### config.mk
export PLATFORM = asap7
export DESIGN_NAME = microtile_switch_ctrl
export DESIGN_NICKNAME = d
export VERILOG_FILES = /design/src/rtl/mtc_pkg.sv /design/src/rtl/mtc_sync.sv /design/src/rtl/microtile_switch_ctrl.sv
export SDC_FILE = /design/constraint.sdc
export NUM_CORES = 1
export LEC_CHECK = 0
export BUFFER_PORTS_ARGS = -buffer_cell BUFx2_ASAP7_75t_R
export CAP_MARGIN = 10
export CORE_MARGIN = 1
export CORE_UTILIZATION = 48
export CORNER = WC
export DETAILED_ROUTE_END_ITERATION = 16
export HOLD_SLACK_MARGIN = 6.0
export PLACE_DENSITY = 0.95
export SETUP_SLACK_MARGIN = 15.0
export SKIP_LAST_GASP = 1
export SYNTH_ARGS = -nofsm -noshare
export SYNTH_HDL_FRONTEND = slang
export SYNTH_HIERARCHICAL = 1
export SYNTH_MINIMUM_KEEP_SIZE = 0
export SYNTH_SLANG_ARGS = --single-unit
### constraint.sdc
# times in ps, capacitances in fF
create_clock -name clk -period 966 [get_ports clk]
set_input_delay 48.3 -clock clk [delete_from_list [all_inputs] [get_ports clk]]
set_output_delay 48.3 -clock clk [all_outputs]
set_load 0.5 [all_outputs]
### src/rtl/mtc_pkg.sv
// ---------------------------------------------------------------------------
// mtc_pkg
// Shared types and default constants for the microtile switch controller.
//   mtc_state_t      : switch state machine encoding (RUN / QUIESCE / RESET)
//   MTC_*_DEF        : default parameter values used by the top level
//   mtc_sel_valid()  : true when a requested tile index addresses a real tile
// ---------------------------------------------------------------------------
package mtc_pkg;

    typedef enum logic [1:0] {
        MTC_RUN     = 2'd0,
        MTC_QUIESCE = 2'd1,
        MTC_RESET   = 2'd2
    } mtc_state_t;

    localparam int MTC_NUM_TILES_DEF   = 4;
    localparam int MTC_RST_CYCLES_DEF  = 4;
    localparam int MTC_SYNC_STAGES_DEF = 2;

    // Requests at or above the tile count are ignored by the controller.
    function automatic logic mtc_sel_valid(input int sel, input int num_tiles);
        return (sel < num_tiles);
    endfunction

endpackage

### src/rtl/mtc_sync.sv
// ---------------------------------------------------------------------------
// mtc_sync
// STAGES-deep, WIDTH-wide flop synchroniser with asynchronous active-low
// reset; all stages clear to zero.
//   clk   in   clock of the receiving domain
//   rst_n in   asynchronous active-low reset
//   d     in   WIDTH  asynchronous input
//   q     out  WIDTH  synchronised output (last stage)
// ---------------------------------------------------------------------------
module mtc_sync #(
    parameter int WIDTH  = 1,
    parameter int STAGES = 2
) (
    input  logic             clk,
    input  logic             rst_n,
    input  logic [WIDTH-1:0] d,
    output logic [WIDTH-1:0] q
);

    logic [WIDTH-1:0] stage_q [STAGES];

    // Shift the input through the synchroniser chain.
    always_ff @(posedge clk or negedge rst_n) begin
        if (!rst_n) begin
            for (int i = 0; i < STAGES; i++) begin
                stage_q[i] <= {WIDTH{1'b0}};
            end
        end else begin
            stage_q[0] <= d;
            for (int i = 1; i < STAGES; i++) begin
                stage_q[i] <= stage_q[i-1];
            end
        end
    end

    assign q = stage_q[STAGES-1];

endmodule

### src/rtl/microtile_switch_ctrl.sv
// ---------------------------------------------------------------------------
// microtile_switch_ctrl
// Selects one of NUM_TILES microtiles. On a selection change all tile clocks
// stop for one cycle (QUIESCE), then the new tile is clocked but held in
// reset for RST_CYCLES cycles (RESET) before it runs (RUN).
//   clk, rst_n   clock, asynchronous active-low reset
//   sel_in       requested tile index (asynchronous, synchronised here)
//   ui_in        shared input bus, forwarded only to the running tile
//   tile_uo      packed tile outputs, tile i at [i*OUT_W +: OUT_W]
//   tile_ui      packed per-tile inputs, same packing
//   tile_rst_n   per-tile active-low reset
//   tile_clk_en  per-tile clock enable for external gating cells
//   uo_out       output of the running tile, 0 while switching
//   active_sel   current / target tile index
//   switching    high whenever the state is not RUN
// Build option: define MTC_OUT_REG_EN to register uo_out (one cycle latency,
// reset value 0); otherwise uo_out is combinational.
// ---------------------------------------------------------------------------
module microtile_switch_ctrl
    import mtc_pkg::*;
#(
    parameter int NUM_TILES   = MTC_NUM_TILES_DEF,
    parameter int SEL_W       = (NUM_TILES <= 2) ? 1 : $clog2(NUM_TILES),
    parameter int IN_W        = 8,
    parameter int OUT_W       = 8,
    parameter int RST_CYCLES  = MTC_RST_CYCLES_DEF,
    parameter int SYNC_STAGES = MTC_SYNC_STAGES_DEF
) (
    input  logic                       clk,
    input  logic                       rst_n,
    input  logic [SEL_W-1:0]           sel_in,
    input  logic [IN_W-1:0]            ui_in,
    input  logic [NUM_TILES*OUT_W-1:0] tile_uo,
    output logic [NUM_TILES*IN_W-1:0]  tile_ui,
    output logic [NUM_TILES-1:0]       tile_rst_n,
    output logic [NUM_TILES-1:0]       tile_clk_en,
    output logic [OUT_W-1:0]           uo_out,
    output logic [SEL_W-1:0]           active_sel,
    output logic                       switching
);

    localparam logic [7:0] RST_INIT = 8'(RST_CYCLES - 1);

    logic [SEL_W-1:0] sel_sync_s;
    logic             sel_valid_s;

    mtc_state_t       state_q,      state_d;
    logic [SEL_W-1:0] active_sel_q, active_sel_d;
    logic [SEL_W-1:0] target_q,     target_d;
    logic [7:0]       rcnt_q,       rcnt_d;

    logic [OUT_W-1:0] uo_mux_s;

    mtc_sync #(
        .WIDTH  (SEL_W),
        .STAGES (SYNC_STAGES)
    ) u_sel_sync (
        .clk   (clk),
        .rst_n (rst_n),
        .d     (sel_in),
        .q     (sel_sync_s)
    );

    assign sel_valid_s = mtc_sel_valid(int'(sel_sync_s), NUM_TILES);

    // Next-state logic; requests are only sampled in RUN so a switch in
    // progress always completes before a new one is considered.
    always_comb begin
        state_d      = state_q;
        active_sel_d = active_sel_q;
        target_d     = target_q;
        rcnt_d       = rcnt_q;
        case (state_q)
            MTC_RUN: begin
                if ((sel_sync_s != active_sel_q) && sel_valid_s) begin
                    state_d  = MTC_QUIESCE;
                    target_d = sel_sync_s;
                end else begin
                    state_d  = MTC_RUN;
                end
            end
            MTC_QUIESCE: begin
                state_d      = MTC_RESET;
                active_sel_d = target_q;
                rcnt_d       = RST_INIT;
            end
            MTC_RESET: begin
                if (rcnt_q == 8'd0) begin
                    state_d = MTC_RUN;
                end else begin
                    rcnt_d  = rcnt_q - 8'd1;
                end
            end
            default: begin
                // Illegal encoding: fall back to resetting tile 0.
                state_d      = MTC_RESET;
                active_sel_d = {SEL_W{1'b0}};
                rcnt_d       = RST_INIT;
            end
        endcase
    end

    // Switch state machine registers.
    always_ff @(posedge clk or negedge rst_n) begin
        if (!rst_n) begin
            state_q      <= MTC_RESET;
            active_sel_q <= {SEL_W{1'b0}};
            target_q     <= {SEL_W{1'b0}};
            rcnt_q       <= RST_INIT;
        end else begin
            state_q      <= state_d;
            active_sel_q <= active_sel_d;
            target_q     <= target_d;
            rcnt_q       <= rcnt_d;
        end
    end

    // Per-tile decode from the state flops only, plus the RUN-gated output mux.
    always_comb begin
        tile_rst_n  = {NUM_TILES{1'b0}};
        tile_clk_en = {NUM_TILES{1'b0}};
        tile_ui     = {(NUM_TILES*IN_W){1'b0}};
        uo_mux_s    = {OUT_W{1'b0}};
        for (int i = 0; i < NUM_TILES; i++) begin
            if (active_sel_q == SEL_W'(i)) begin
                tile_rst_n[i]  = (state_q == MTC_RUN);
                tile_clk_en[i] = (state_q != MTC_QUIESCE);
                if (state_q == MTC_RUN) begin
                    tile_ui[i*IN_W +: IN_W] = ui_in;
                    uo_mux_s                = tile_uo[i*OUT_W +: OUT_W];
                end else begin
                    tile_ui[i*IN_W +: IN_W] = {IN_W{1'b0}};
                end
            end else begin
                tile_rst_n[i]  = 1'b0;
                tile_clk_en[i] = 1'b0;
            end
        end
    end

    assign active_sel = active_sel_q;
    assign switching  = (state_q != MTC_RUN);

`ifdef MTC_OUT_REG_EN
    logic [OUT_W-1:0] uo_q;

    // Output register: one cycle behind the gated mux.
    always_ff @(posedge clk or negedge rst_n) begin
        if (!rst_n) begin
            uo_q <= {OUT_W{1'b0}};
        end else begin
            uo_q <= uo_mux_s;
        end
    end

    assign uo_out = uo_q;
`else
    assign uo_out = uo_mux_s;
`endif

endmodule

==> results of run 1 <==
==> area by class of cell <==
type	count	area, sq um	share of cell area (%)
Clock buffer	4	0.394	1.43
Inverter	13	0.860	3.12
Multi-Input combinational cell	99	10.1	36.8
Sequential cell	18	6.82	24.7
Tap cell	46	1.34	4.87
Tie cell	18	0.787	2.86
Timing Repair Buffer	99	7.22	26.2
==> cells by family after synthesis <==
family | count (synthesis) | share of synthesized area, %
compound gates | 33 | 20.7
xor+xnor | 3 | 2.50
buf+inv | 23 | 11.5
flops | 18 | 35.4
other cells | 2 | 0.454
simple gates | 63 | 29.5
==> worst max-delay path, cell delays in order (launching register included) <==
cell	delay, ps
DFFASRHQNx1	164
AND4x2	120
AO222x2	60
AO21x2	24
BUFx2	26
==> registers in the layout, indices dropped and copies added (netlist names) <==
| register | cells |
|---|---|
| state_q | 2 |
| u_sel_sync/q | 2 |
| target_q | 2 |
| active_sel | 2 |
| rcnt_q | 8 |
| u_sel_sync/stage_q | 2 |
==> cells in the mapped netlist (all sizes together) <==
master	instances
AND2	34
AND3	9
AND4	8
AO21	12
AO222	8
AOI21	2
AOI211	1
BUF	10
DFFASRHQN	18
INV	13
NAND2	8
NOR2	3
OA21	8
OAI22	2
OR2	1
TIEHI	2
XOR2	3
==> path summary, 6_finish.rpt <==
check                                           start               endpoint  slack [ps]  cells past startpoint
worst min register to register  u_sel_sync/stage_q[2]        u_sel_sync/q[0]          76                      1
worst min-delay path                            rst_n  u_sel_sync/stage_q[3]           8                      2
worst max-delay path                       state_q[0]              uo_out[6]         454                      4
worst max register to register             state_q[1]              rcnt_q[6]         599                      4
max in group asynchronous                       rst_n              rcnt_q[1]         883                      2
min in group clk                            sel_in[0]  u_sel_sync/stage_q[2]          25                      3
==> per-layer routing <==
layer | vias to the layer above | wire length (um) | track usage (%)
M1 | 685 | - | -
M2 | 877 | 149 | 16.8
M3 | 180 | 210 | 16.5
M4 | 26 | 118 | 5.87
M5 | 0 | 22 | 2.41
M6 | 0 | 0 | 0
M7 | - | 0 | 0
==> per-stage QoR <==
stage               hold WS, ps  instances
finish                     7.87        297
floorplan                  5.46        158
CTS                        10.0        297
global route               7.82        297
detailed placement         55.3        288
global placement           55.1        288
==> power groups by stage <==
| stage | Clock [W] | Sequential [W] | Combinational (W) |
|---|---|---|---|
| 2_1_floorplan | 0 | 0.0000232 | 0.0000485 |
| 3_3_place_gp | 0 | 0.0000285 | 0.0000567 |
| 3_5_place_dp | 0 | 0.0000286 | 0.0000575 |
| 4_1_cts | 0.0000105 | 0.0000282 | 0.0000578 |
| 5_1_grt | 0.0000110 | 0.0000287 | 0.0000604 |
| 6_report | 0.0000104 | 0.0000282 | 0.0000576 |
==> cell usage in the layout, fill, tap and decap left out, types with 2 or more instances in the layout <==
master and n:
INVx3 4, AND4x2 4, INVx1 7, AND4x1 4
NAND2x1 8, DFFASRHQNx1 18, OA21x2 8, XOR2x2 3
AO222x2 8, TIEHIx1 18, AND3x1 9, AOI21x1 2
OAI22x1 2, AO21x1 11, BUFx2 102, AND2x2 34
NOR2x1 3
==> impl_results.md, run 1 <==
- Status: finished, final reports clean
- Register bit count reported by yosys: 18
- First-pass GRT wire length: 746 um
- Setup-failing EPs final: 0
- CTS sink cnt: 18
- Tot GR Track Use: about 8.5%
- Vias in the first global route: 1538
- Initial core utilization: approximately 50%
- Antenna cells: 0
- Setup TNS: 0 ps
- RSZ-0062 raised after global routing: no
- Peak VDD IR: 0.957 mV
- Clock power share: approximately 11%
- Share of cells above drive strength 1: between 60 and 70%
- Worst-path maximum fanout: 17
- Pint: about 0.000059 W
- Max Fclk: 1.95 GHz
- Max-slew violations: 0
- Clock Tree Buf Depth: 2
- Worst-path clk slew: 48 ps
- Post-synth top area cell: DFFASRHQNx1
- Cts hold-fix bufs: 5
- Crit path required time: slightly above 900 ps
- Sequential fraction of the synthesis area: between 30% and 40%
- Drc violations: 0
- Final Util: between 70% and 80%
- Crit. End Element: primary output
- Setup crit start kind: flop
- Design area: between 20 and 30 sq um
- Synth warn: 33
- Vias post-DR: between 1500 and 2000
- I/O Pins: between 90 and 100
- WL final: about 500 um
- DIE AREA: just under 70 sq um
- Row count: 23
- DP HPWL: roughly 430 um
- Slew @ Worst Pin: ~170 ps
- CTS resizes: 0
- Leak Pwr: around 390 nW
- Largest net degree at the start of global routing: 19
- Syn avg cell area: 0.136 sq um
- TritonCTS Buffers: 3
- Iter 0 DRT Violations: 20
- Layout area overhead: 43.0%
- Clock latency on the worst-skew pair: 68 ps
- CTS tree: built
- CP arrival: approximately 460 ps
- Gr ovfl total: 0
- Cell Area, Placed: between 20 and 30 sq um
- Vert. Die Dim: roughly 8.3 um
- Final worst slack: approximately 450 ps
- Yosys cell types: 25
- Core ar.: 38.9 sq um
- Critical path type: flop to primary output
- Number of max-cap violations: 0
- Synth top area cells: DFFASRHQNx1 35%, AND2x2 15%, AO222x2 7.3%, AO21x1 5.0%, OA21x2 4.2%
- Min Tclk post-route: about 510 ps
- Final-report hold violation count: 0
- Sequential power share: between 20% and 30%
- Gate Count Post-Synth: between 100 and 150
- Sw Ratio: 38.1%
- Wire length per cell: 1.68 um
- Slew margin rel.: between 40% and 50%
- H-tree depth: 1
- Synth top area share: about 35%
- Fill count: 210
- Die X: around 8.3 um
- Power density cells: 3490 mW/mm^2
- Final ANT Viol Nets: 0
- Clk_skew: 6.79 ps
- DRT Pass-1 Iters: 2
- Psw: 0.0000366 W
- Post-layout net count: just under 300
- Vias per cell: between 5 and 6
- Post-CTS Setup Inserts: 0
- Clock root buffer: BUFx2
- Tcrit/Tclk final: roughly 53%
- PortBufs: 94
- Global placement routability congestion: between 0.6 and 0.7
- Total power: between 0.00009 and 0.0001 W
- Setup WS pre-CTS: roughly 540 ps
- Comb pwr share: between 50% and 60%
- Synthesized area: 19.3 sq um
- HP Class: input pin to async pin
No activity file was read; power rests on OpenSTA's default activity.
==> run 2, diff against run 1 <==
--- a/config.mk
+++ b/config.mk
@@ -8,11 +8,11 @@
 export BUFFER_PORTS_ARGS = -buffer_cell BUFx2_ASAP7_75t_R
 export CAP_MARGIN = 10
 export CORE_MARGIN = 1
-export CORE_UTILIZATION = 48
+export CORE_UTILIZATION = 40
 export CORNER = WC
 export DETAILED_ROUTE_END_ITERATION = 16
 export HOLD_SLACK_MARGIN = 6.0
-export PLACE_DENSITY = 0.95
+export PLACE_DENSITY = 0.89
 export SETUP_SLACK_MARGIN = 15.0
 export SKIP_LAST_GASP = 1
 export SYNTH_ARGS = -nofsm -noshare
==> constraint.sdc (replaced) <==
# times in ps, capacitances in fF
create_clock -name clk -period 460 [get_ports clk]
set_input_delay 23 -clock clk [delete_from_list [all_inputs] [get_ports clk]]
set_output_delay 23 -clock clk [all_outputs]
set_load 0.5 [all_outputs]
==> run 2 against run 1 <==
Net effect: power is 130% higher; core utilization decreased by 7.6 points; global-route usage fell by 0.69 points; worst setup slack worse by 420 ps; wire length grew 9.2%; critical path type unchanged.
==> impl_results.md, run 2 (synthesis gave the netlist of run 1 again) <==
- Vias post-DR: 1895 (+7.2%)
- H-tree depth: 1 (unchanged)
- Row count: 25 (+8.7%)
- DIE AREA: 79.9 sq um (+15%)
- Status: finished, final reports clean
- CTS sink cnt: 18 (unchanged)
- Setup TNS: 0 ps (unchanged)
- Global placement routability congestion: 0.579 (-5.9%)
- PortBufs: 94 (unchanged)
- Clock latency on the worst-skew pair: 67 ps (about the same)
- Flop2flop setup slack: 58 ps (-540 ps)
- Drc violations: 0 (unchanged)
- Final ANT Viol Nets: 0 (unchanged)
- Fill count: 252 (+20%)
- Setup crit start kind: flop
- Max Fclk: between 2 and 2.5 GHz
- RSZ-0062 raised after global routing: no
- Wire length per cell: 1.69 um (+0.41%)
- Worst reg2reg startpoint: state_q[1]
- Worst-path clk slew: 47 ps (about the same)
- Initial core utilization: 41.3% (-8.2 points)
- Worst-path maximum fanout: 7 (-10)
- Critical path type: flop to primary output
- Post-layout net count: 318 (+7.4%)
- Most frequent cells in the layout: 118 x BUFx2, 34 x AND2x2, 18 x DFFASRHQNx1, 18 x TIEHIx1, 11 x AO21x1
- Largest net degree at the start of global routing: 19 (unchanged)
- Leak Pwr: 422 nW (+9.4%)
- Setup-failing EPs final: 0 (unchanged)
- WL final: 546 um (+9.2%)
- I/O Pins: 95 (unchanged)
- Number of max-cap violations: 0 (unchanged)
- Crit. End Element: primary output
- Vert. Die Dim: 8.94 um (+7.3%)
- Slew @ Worst Pin: 127 ps (-41.7 ps)
- Max-slew violations: 0 (unchanged)
- Tot GR Track Use: 7.78% (-0.69 points)
- Gr ovfl total: 0 (unchanged)
- Largest reg by FF count: rcnt_q
- Iter 0 DRT Violations: 36 (+80%)
- DP HPWL: 417 um (-2.3%)
- Layout area overhead: 53.2%
- CP arrival: 405 ps (-59 ps)
- Power density cells: 7470 mW/mm^2 (+110%)
- Die X: 8.94 um (+7.3%)
- Vias per cell: 5.87 (-1.4%)
- Tcrit/Tclk final: between 90% and 100%
- Clock Tree Buf Depth: 2 (unchanged)
- Peak VDD IR: 1.70 mV (+77%)
- TritonCTS Buffers: 3 (unchanged)
- HP Class: input pin to async pin
- Final Util: 63.3% (-7.6 points)
- Clk_skew: 5.36 ps (-1.42 ps)
- CTS tree: built
- Worst r2r dst: rcnt_q[6]
- Critical Path Start: state_q[1]
- Most common cell after layout, fill and taps aside: BUFx2
- Antenna cells: 0 (unchanged)
- Final-report hold violation count: 0 (unchanged)
- Worst Reg-to-Reg Cells: 6 (+2)
- Clock root buffer: BUFx2
- DRT Pass-1 Iters: 4 (+2)
- Crit path required time: 437 ps (-481 ps)
- Slew margin rel.: 60.4% (+13 points)
- Vias in the first global route: 1643 (+6.8%)
- Min Tclk post-route: approximately 430 ps
- First-pass GRT wire length: 782 um (+4.8%)
- Share of cells above drive strength 1: 70.0% (+3.0 points)
- Core ar.: 46.7 sq um (+20%)
- Max reg flops: 8 (unchanged)
## run 2: cell types whose count changed in the layout (fill, tap and decap cells not counted), sizes merged
cell	change
BUF	+21
AND4	+1
## run 2: timing repair
item,CTS,global route
setup buffers,5,11
gates cloned,0,1
setup endpoints to repair,12,12
endpoints found under the hold margin,20,4
pin swaps,0,2
resized for setup,1,1
hold buffers,8,1
## run 2: metal layers
layer	up-vias	global-route usage (%)	routed length [um]
M1	732	-	-
M2	946	16.8	170
M3	193	14.9	226
M4	24	3.99	129
M5	0	2.42	20
M6	0	0	0
M7	-	0	0
## run 2: worst max-delay path by stage
stage | slack [ps] | cells after the start | end
2_1_floorplan | 121 | 5 | uo_out[6]
3_3_place_gp | 76 | 5 | uo_out[3]
6_report | 32 | 4 | uo_out[6]
5_1_grt | 19 | 4 | uo_out[6]
3_5_place_dp | 70 | 5 | uo_out[6]
4_1_cts | 16 | 4 | uo_out[6]
## run 2: per-stage QoR
stage | worst slack [ps] | instances | instance area [sq um] | power, W | hold slack, ps
after detailed placement | 70.3 | 293 | 27.0 | 0.000181 | 29.9
after global routing | 19.4 | 323 | 29.5 | 0.000230 | 22.4
after CTS | 15.6 | 310 | 28.5 | 0.000210 | 6.75
after global placement | 75.7 | 293 | 27.0 | 0.000180 | 29.8
after floorplan | 121 | 158 | 20.0 | 0.000150 | -19.8
final | 32.0 | 323 | 29.5 | 0.000221 | 28.1
## run 2: worst max-delay path, stage by stage (launching register included)
cell	delay, ps
DFFASRHQNx1	130
AND4x1	67
AO222x2	73
AO21x2	39
BUFx2	29
## run 2: final cells by class
type	instances	area [sq um]	area share, %
Sequential cell	18	6.82	23.1
Multi-Input combinational cell	100	10.3	34.9
Inverter	13	0.875	2.96
Clock buffer	4	0.394	1.33
Tap cell	50	1.46	4.94
Timing Repair Buffer	120	8.88	30.1
Tie cell	18	0.787	2.67
## run 2: power breakdown
group          switching (W)  internal, W
sequential        0.00000809    0.0000414
clock              0.0000111    0.0000110
combinational      0.0000643    0.0000844
total              0.0000834     0.000137
==> run 3, diff against run 2 <==
--- a/config.mk
+++ b/config.mk
@@ -6,10 +6,10 @@
 export NUM_CORES = 1
 export LEC_CHECK = 0
 export BUFFER_PORTS_ARGS = -buffer_cell BUFx2_ASAP7_75t_R
-export CAP_MARGIN = 10
 export CORE_MARGIN = 1
 export CORE_UTILIZATION = 40
 export CORNER = WC
+export CTS_CLUSTER_SIZE = 25
 export DETAILED_ROUTE_END_ITERATION = 16
 export HOLD_SLACK_MARGIN = 6.0
 export PLACE_DENSITY = 0.89
==> constraint.sdc (replaced) <==
# times in ps, capacitances in fF
create_clock -name clk -period 460 [get_ports clk]
set_input_delay 92 -clock clk [delete_from_list [all_inputs] [get_ports clk]]
set_output_delay 92 -clock clk [all_outputs]
set_load 0.5 [all_outputs]
==> run 3 against run 2 <==
Net effect: clock-buffer cell count stayed put; fmax is 15% lower; die area is the same; hold slack worse by 10 ps; clock power hardly changed; combinational power up 34%; the run now ends with setup timing unresolved; largest power group unchanged; flip-flop and latch count stayed put; highest routed layer unchanged; via count grew 7.5%; first-iteration DRC count shrank 31%; cell count up 0.62%.
==> impl_results.md, run 3 (synthesis gave the netlist of run 1 again) <==
- Status: finished with violations
- Failing checks: setup timing
- Vias post-DR: 2037 (+7.5%)
- Vias in the first global route: 1839 (+12%)
- WP buf/inv: 4 (+3)
- Fill count: 188 (-25%)
- Slew margin rel.: 60.0% (-0.40 points)
- Critical path's top delay family: buffers and inverters
- CP arrival: 412 ps (+7 ps)
- Antenna cells: 0 (unchanged)
- Final ANT Viol Nets: 0 (unchanged)
- H-tree depth: 1 (unchanged)
- I/O Pins: 95 (unchanged)
- Most frequent cell on the critical path: BUFx6f
- Critical path type: flop to primary output
- Most common cell after layout, fill and taps aside: BUFx2
- Power density cells: 8040 mW/mm^2 (+7.6%)
- Row count: 25 (unchanged)
- Most frequent cells in the layout: 73 x BUFx2, 34 x BUFx6f, 20 x AND2x4
- Cell Area, Placed: 27.4 sq um (+1.6%)
- Post-layout net count: 320 (+0.63%)
- Peak VDD IR: 2.17 mV (+28%)
- Tot GR Track Use: 9.60% (+1.8 points)
- TritonCTS Buffers: 3 (unchanged)
- Crit path required time: 368 ps (-69 ps)
- Max reg flops: 8 (unchanged)
- Drc violations: 0 (unchanged)
- Global placement routability congestion: 0.577 (-0.38%)
- HP Class: input pin to flop
- Vias per cell: 6.27 (+6.8%)
- Layout area overhead: 74.9%
- Max-slew violations: 0 (unchanged)
- Tcrit/Tclk final: 109% (+16 points)
- Min Tclk post-route: 504 ps (+75.7 ps)
- Slew @ Worst Pin: 128 ps (+1.29 ps)
- Setup TNS: -1113 ps (-1113 ps)
- Largest reg by FF count: rcnt_q
- Share of cells above drive strength 1: 70.9% (+0.95 points)
- Setup-failing EPs final: 42 (+42)
- Iter 0 DRT Violations: 25 (-31%)
- Worst path cell trace: BUFx6f -> INVx8 -> AND4x2 -> BUFx6f -> AO222x2 -> AO21x1 -> BUFx3
- Vert. Die Dim: 8.94 um (unchanged)
- PortBufs: 94 (unchanged)
- Final-report hold violation count: 0 (unchanged)
- Clock latency on the worst-skew pair: 66 ps (about the same)
- DRT Pass-1 Iters: 3 (-1)
- Setup crit start kind: flop
- Initial core utilization: 41.3% (unchanged)
- Worst-path clk slew: 47 ps (about the same)
- Gr ovfl total: 0 (unchanged)
- Clock root buffer: BUFx2
- Leak Pwr: 622 nW (+47%)
- DIE AREA: 79.9 sq um (unchanged)
- CTS tree: built
- Clock Tree Buf Depth: 2 (unchanged)
- Final worst slack: -43.7 ps (-75.7 ps)
- RSZ-0062 raised after global routing: yes
- Hold WS: 17.9 ps (-10.1 ps)
- Core ar.: 46.7 sq um (unchanged)
- Design area: 33.7 sq um (+14%)
- Wire length per cell: 2.21 um (+31%)
- WL final: 719 um (+32%)
- DP HPWL: 429 um (+2.9%)
- Number of max-cap violations: 0 (unchanged)
- Max Fclk: 1.99 GHz (-15%)
- Die X: 8.94 um (unchanged)
- Clk_skew: 5.65 ps (+0.287 ps)
- Slowest cell on the critical path: DFFASRHQNx1
- CTS sink cnt: 18 (unchanged)
- First-pass GRT wire length: 957 um (+22%)
- Largest stage delay on the critical path: 103 ps (-27 ps)
- Largest net degree at the start of global routing: 19 (unchanged)
- Worst-path maximum fanout: 4 (-3)
- Crit. End Element: primary output
==> run 3: changes by cell type in the layout (fill, tap and decap cells not counted), moves of 13 or more <==
cell / previous run / this run
AND2x4: 0 / 20
BUFx2: 118 / 73
AND2x2: 34 / 14
BUFx6f: 1 / 34
BUFx3: 4 / 17
==> run 3: per-stage QoR <==
| step | instances | setup WS, ps | power, W | util [%] |
|---|---|---|---|---|
| final | 325 | -43.7 | 0.000271 | 72.3 |
| after global routing | 325 | -56.8 | 0.000279 | 72.3 |
| after global placement | 299 | 30.5 | 0.000184 | 58.8 |
| after CTS | 323 | -35.4 | 0.000246 | 68.7 |
| after floorplan | 158 | 52.4 | 0.000150 | - |
| after detailed placement | 299 | 25.9 | 0.000186 | 58.8 |
==> run 3: metal layers <==
layer	vias up	wire, um	global-route usage [%]
M1	736	-	-
M2	1045	208	19.6
M3	229	334	19.3
M4	27	153	5.46
M5	0	23	2.53
M6	0	0	0
M7	-	0	0
==> run 3: final timing paths <==
path                                       start                     to  slack (ps)  depth (start not counted)
max reg2reg                           state_q[1]              rcnt_q[6]          69                          5
min                                    sel_in[1]  u_sel_sync/stage_q[3]          18                          1
max                                active_sel[1]              uo_out[3]         -44                          7
max in group asynchronous                  rst_n             state_q[1]         358                          1
min in group asynchronous                  rst_n  u_sel_sync/stage_q[3]          30                          1
min reg2reg                u_sel_sync/stage_q[3]        u_sel_sync/q[1]          73                          1
==> run 3: where the power goes <==
| part | internal [W] | switching (W) |
|---|---|---|
| registers | 0.0000414 | 0.00000853 |
| logic | 0.000120 | 0.0000783 |
| clock network | 0.0000109 | 0.0000109 |
==> run 3: what timing repair did <==
| item | CTS | global route |
|---|---|---|
| hold buffers | 0 | 0 |
| cloned | 4 | 0 |
| setup buffers | 16 | 3 |
| pin swaps | 7 | 6 |
| endpoints found under the setup margin | 48 | 49 |
| resized for setup | 68 | 40 |
==> run 3: final cells by class <==
class | instances | area (sq um) | area share [%]
repair buffers | 122 | 11.8 | 35.0
multi-input cells | 100 | 11.5 | 34.3
flip-flops and latches | 18 | 6.82 | 20.2
well taps | 50 | 1.46 | 4.33
inverters | 13 | 0.889 | 2.64
tie cells | 18 | 0.787 | 2.34
clock buffers | 4 | 0.394 | 1.17
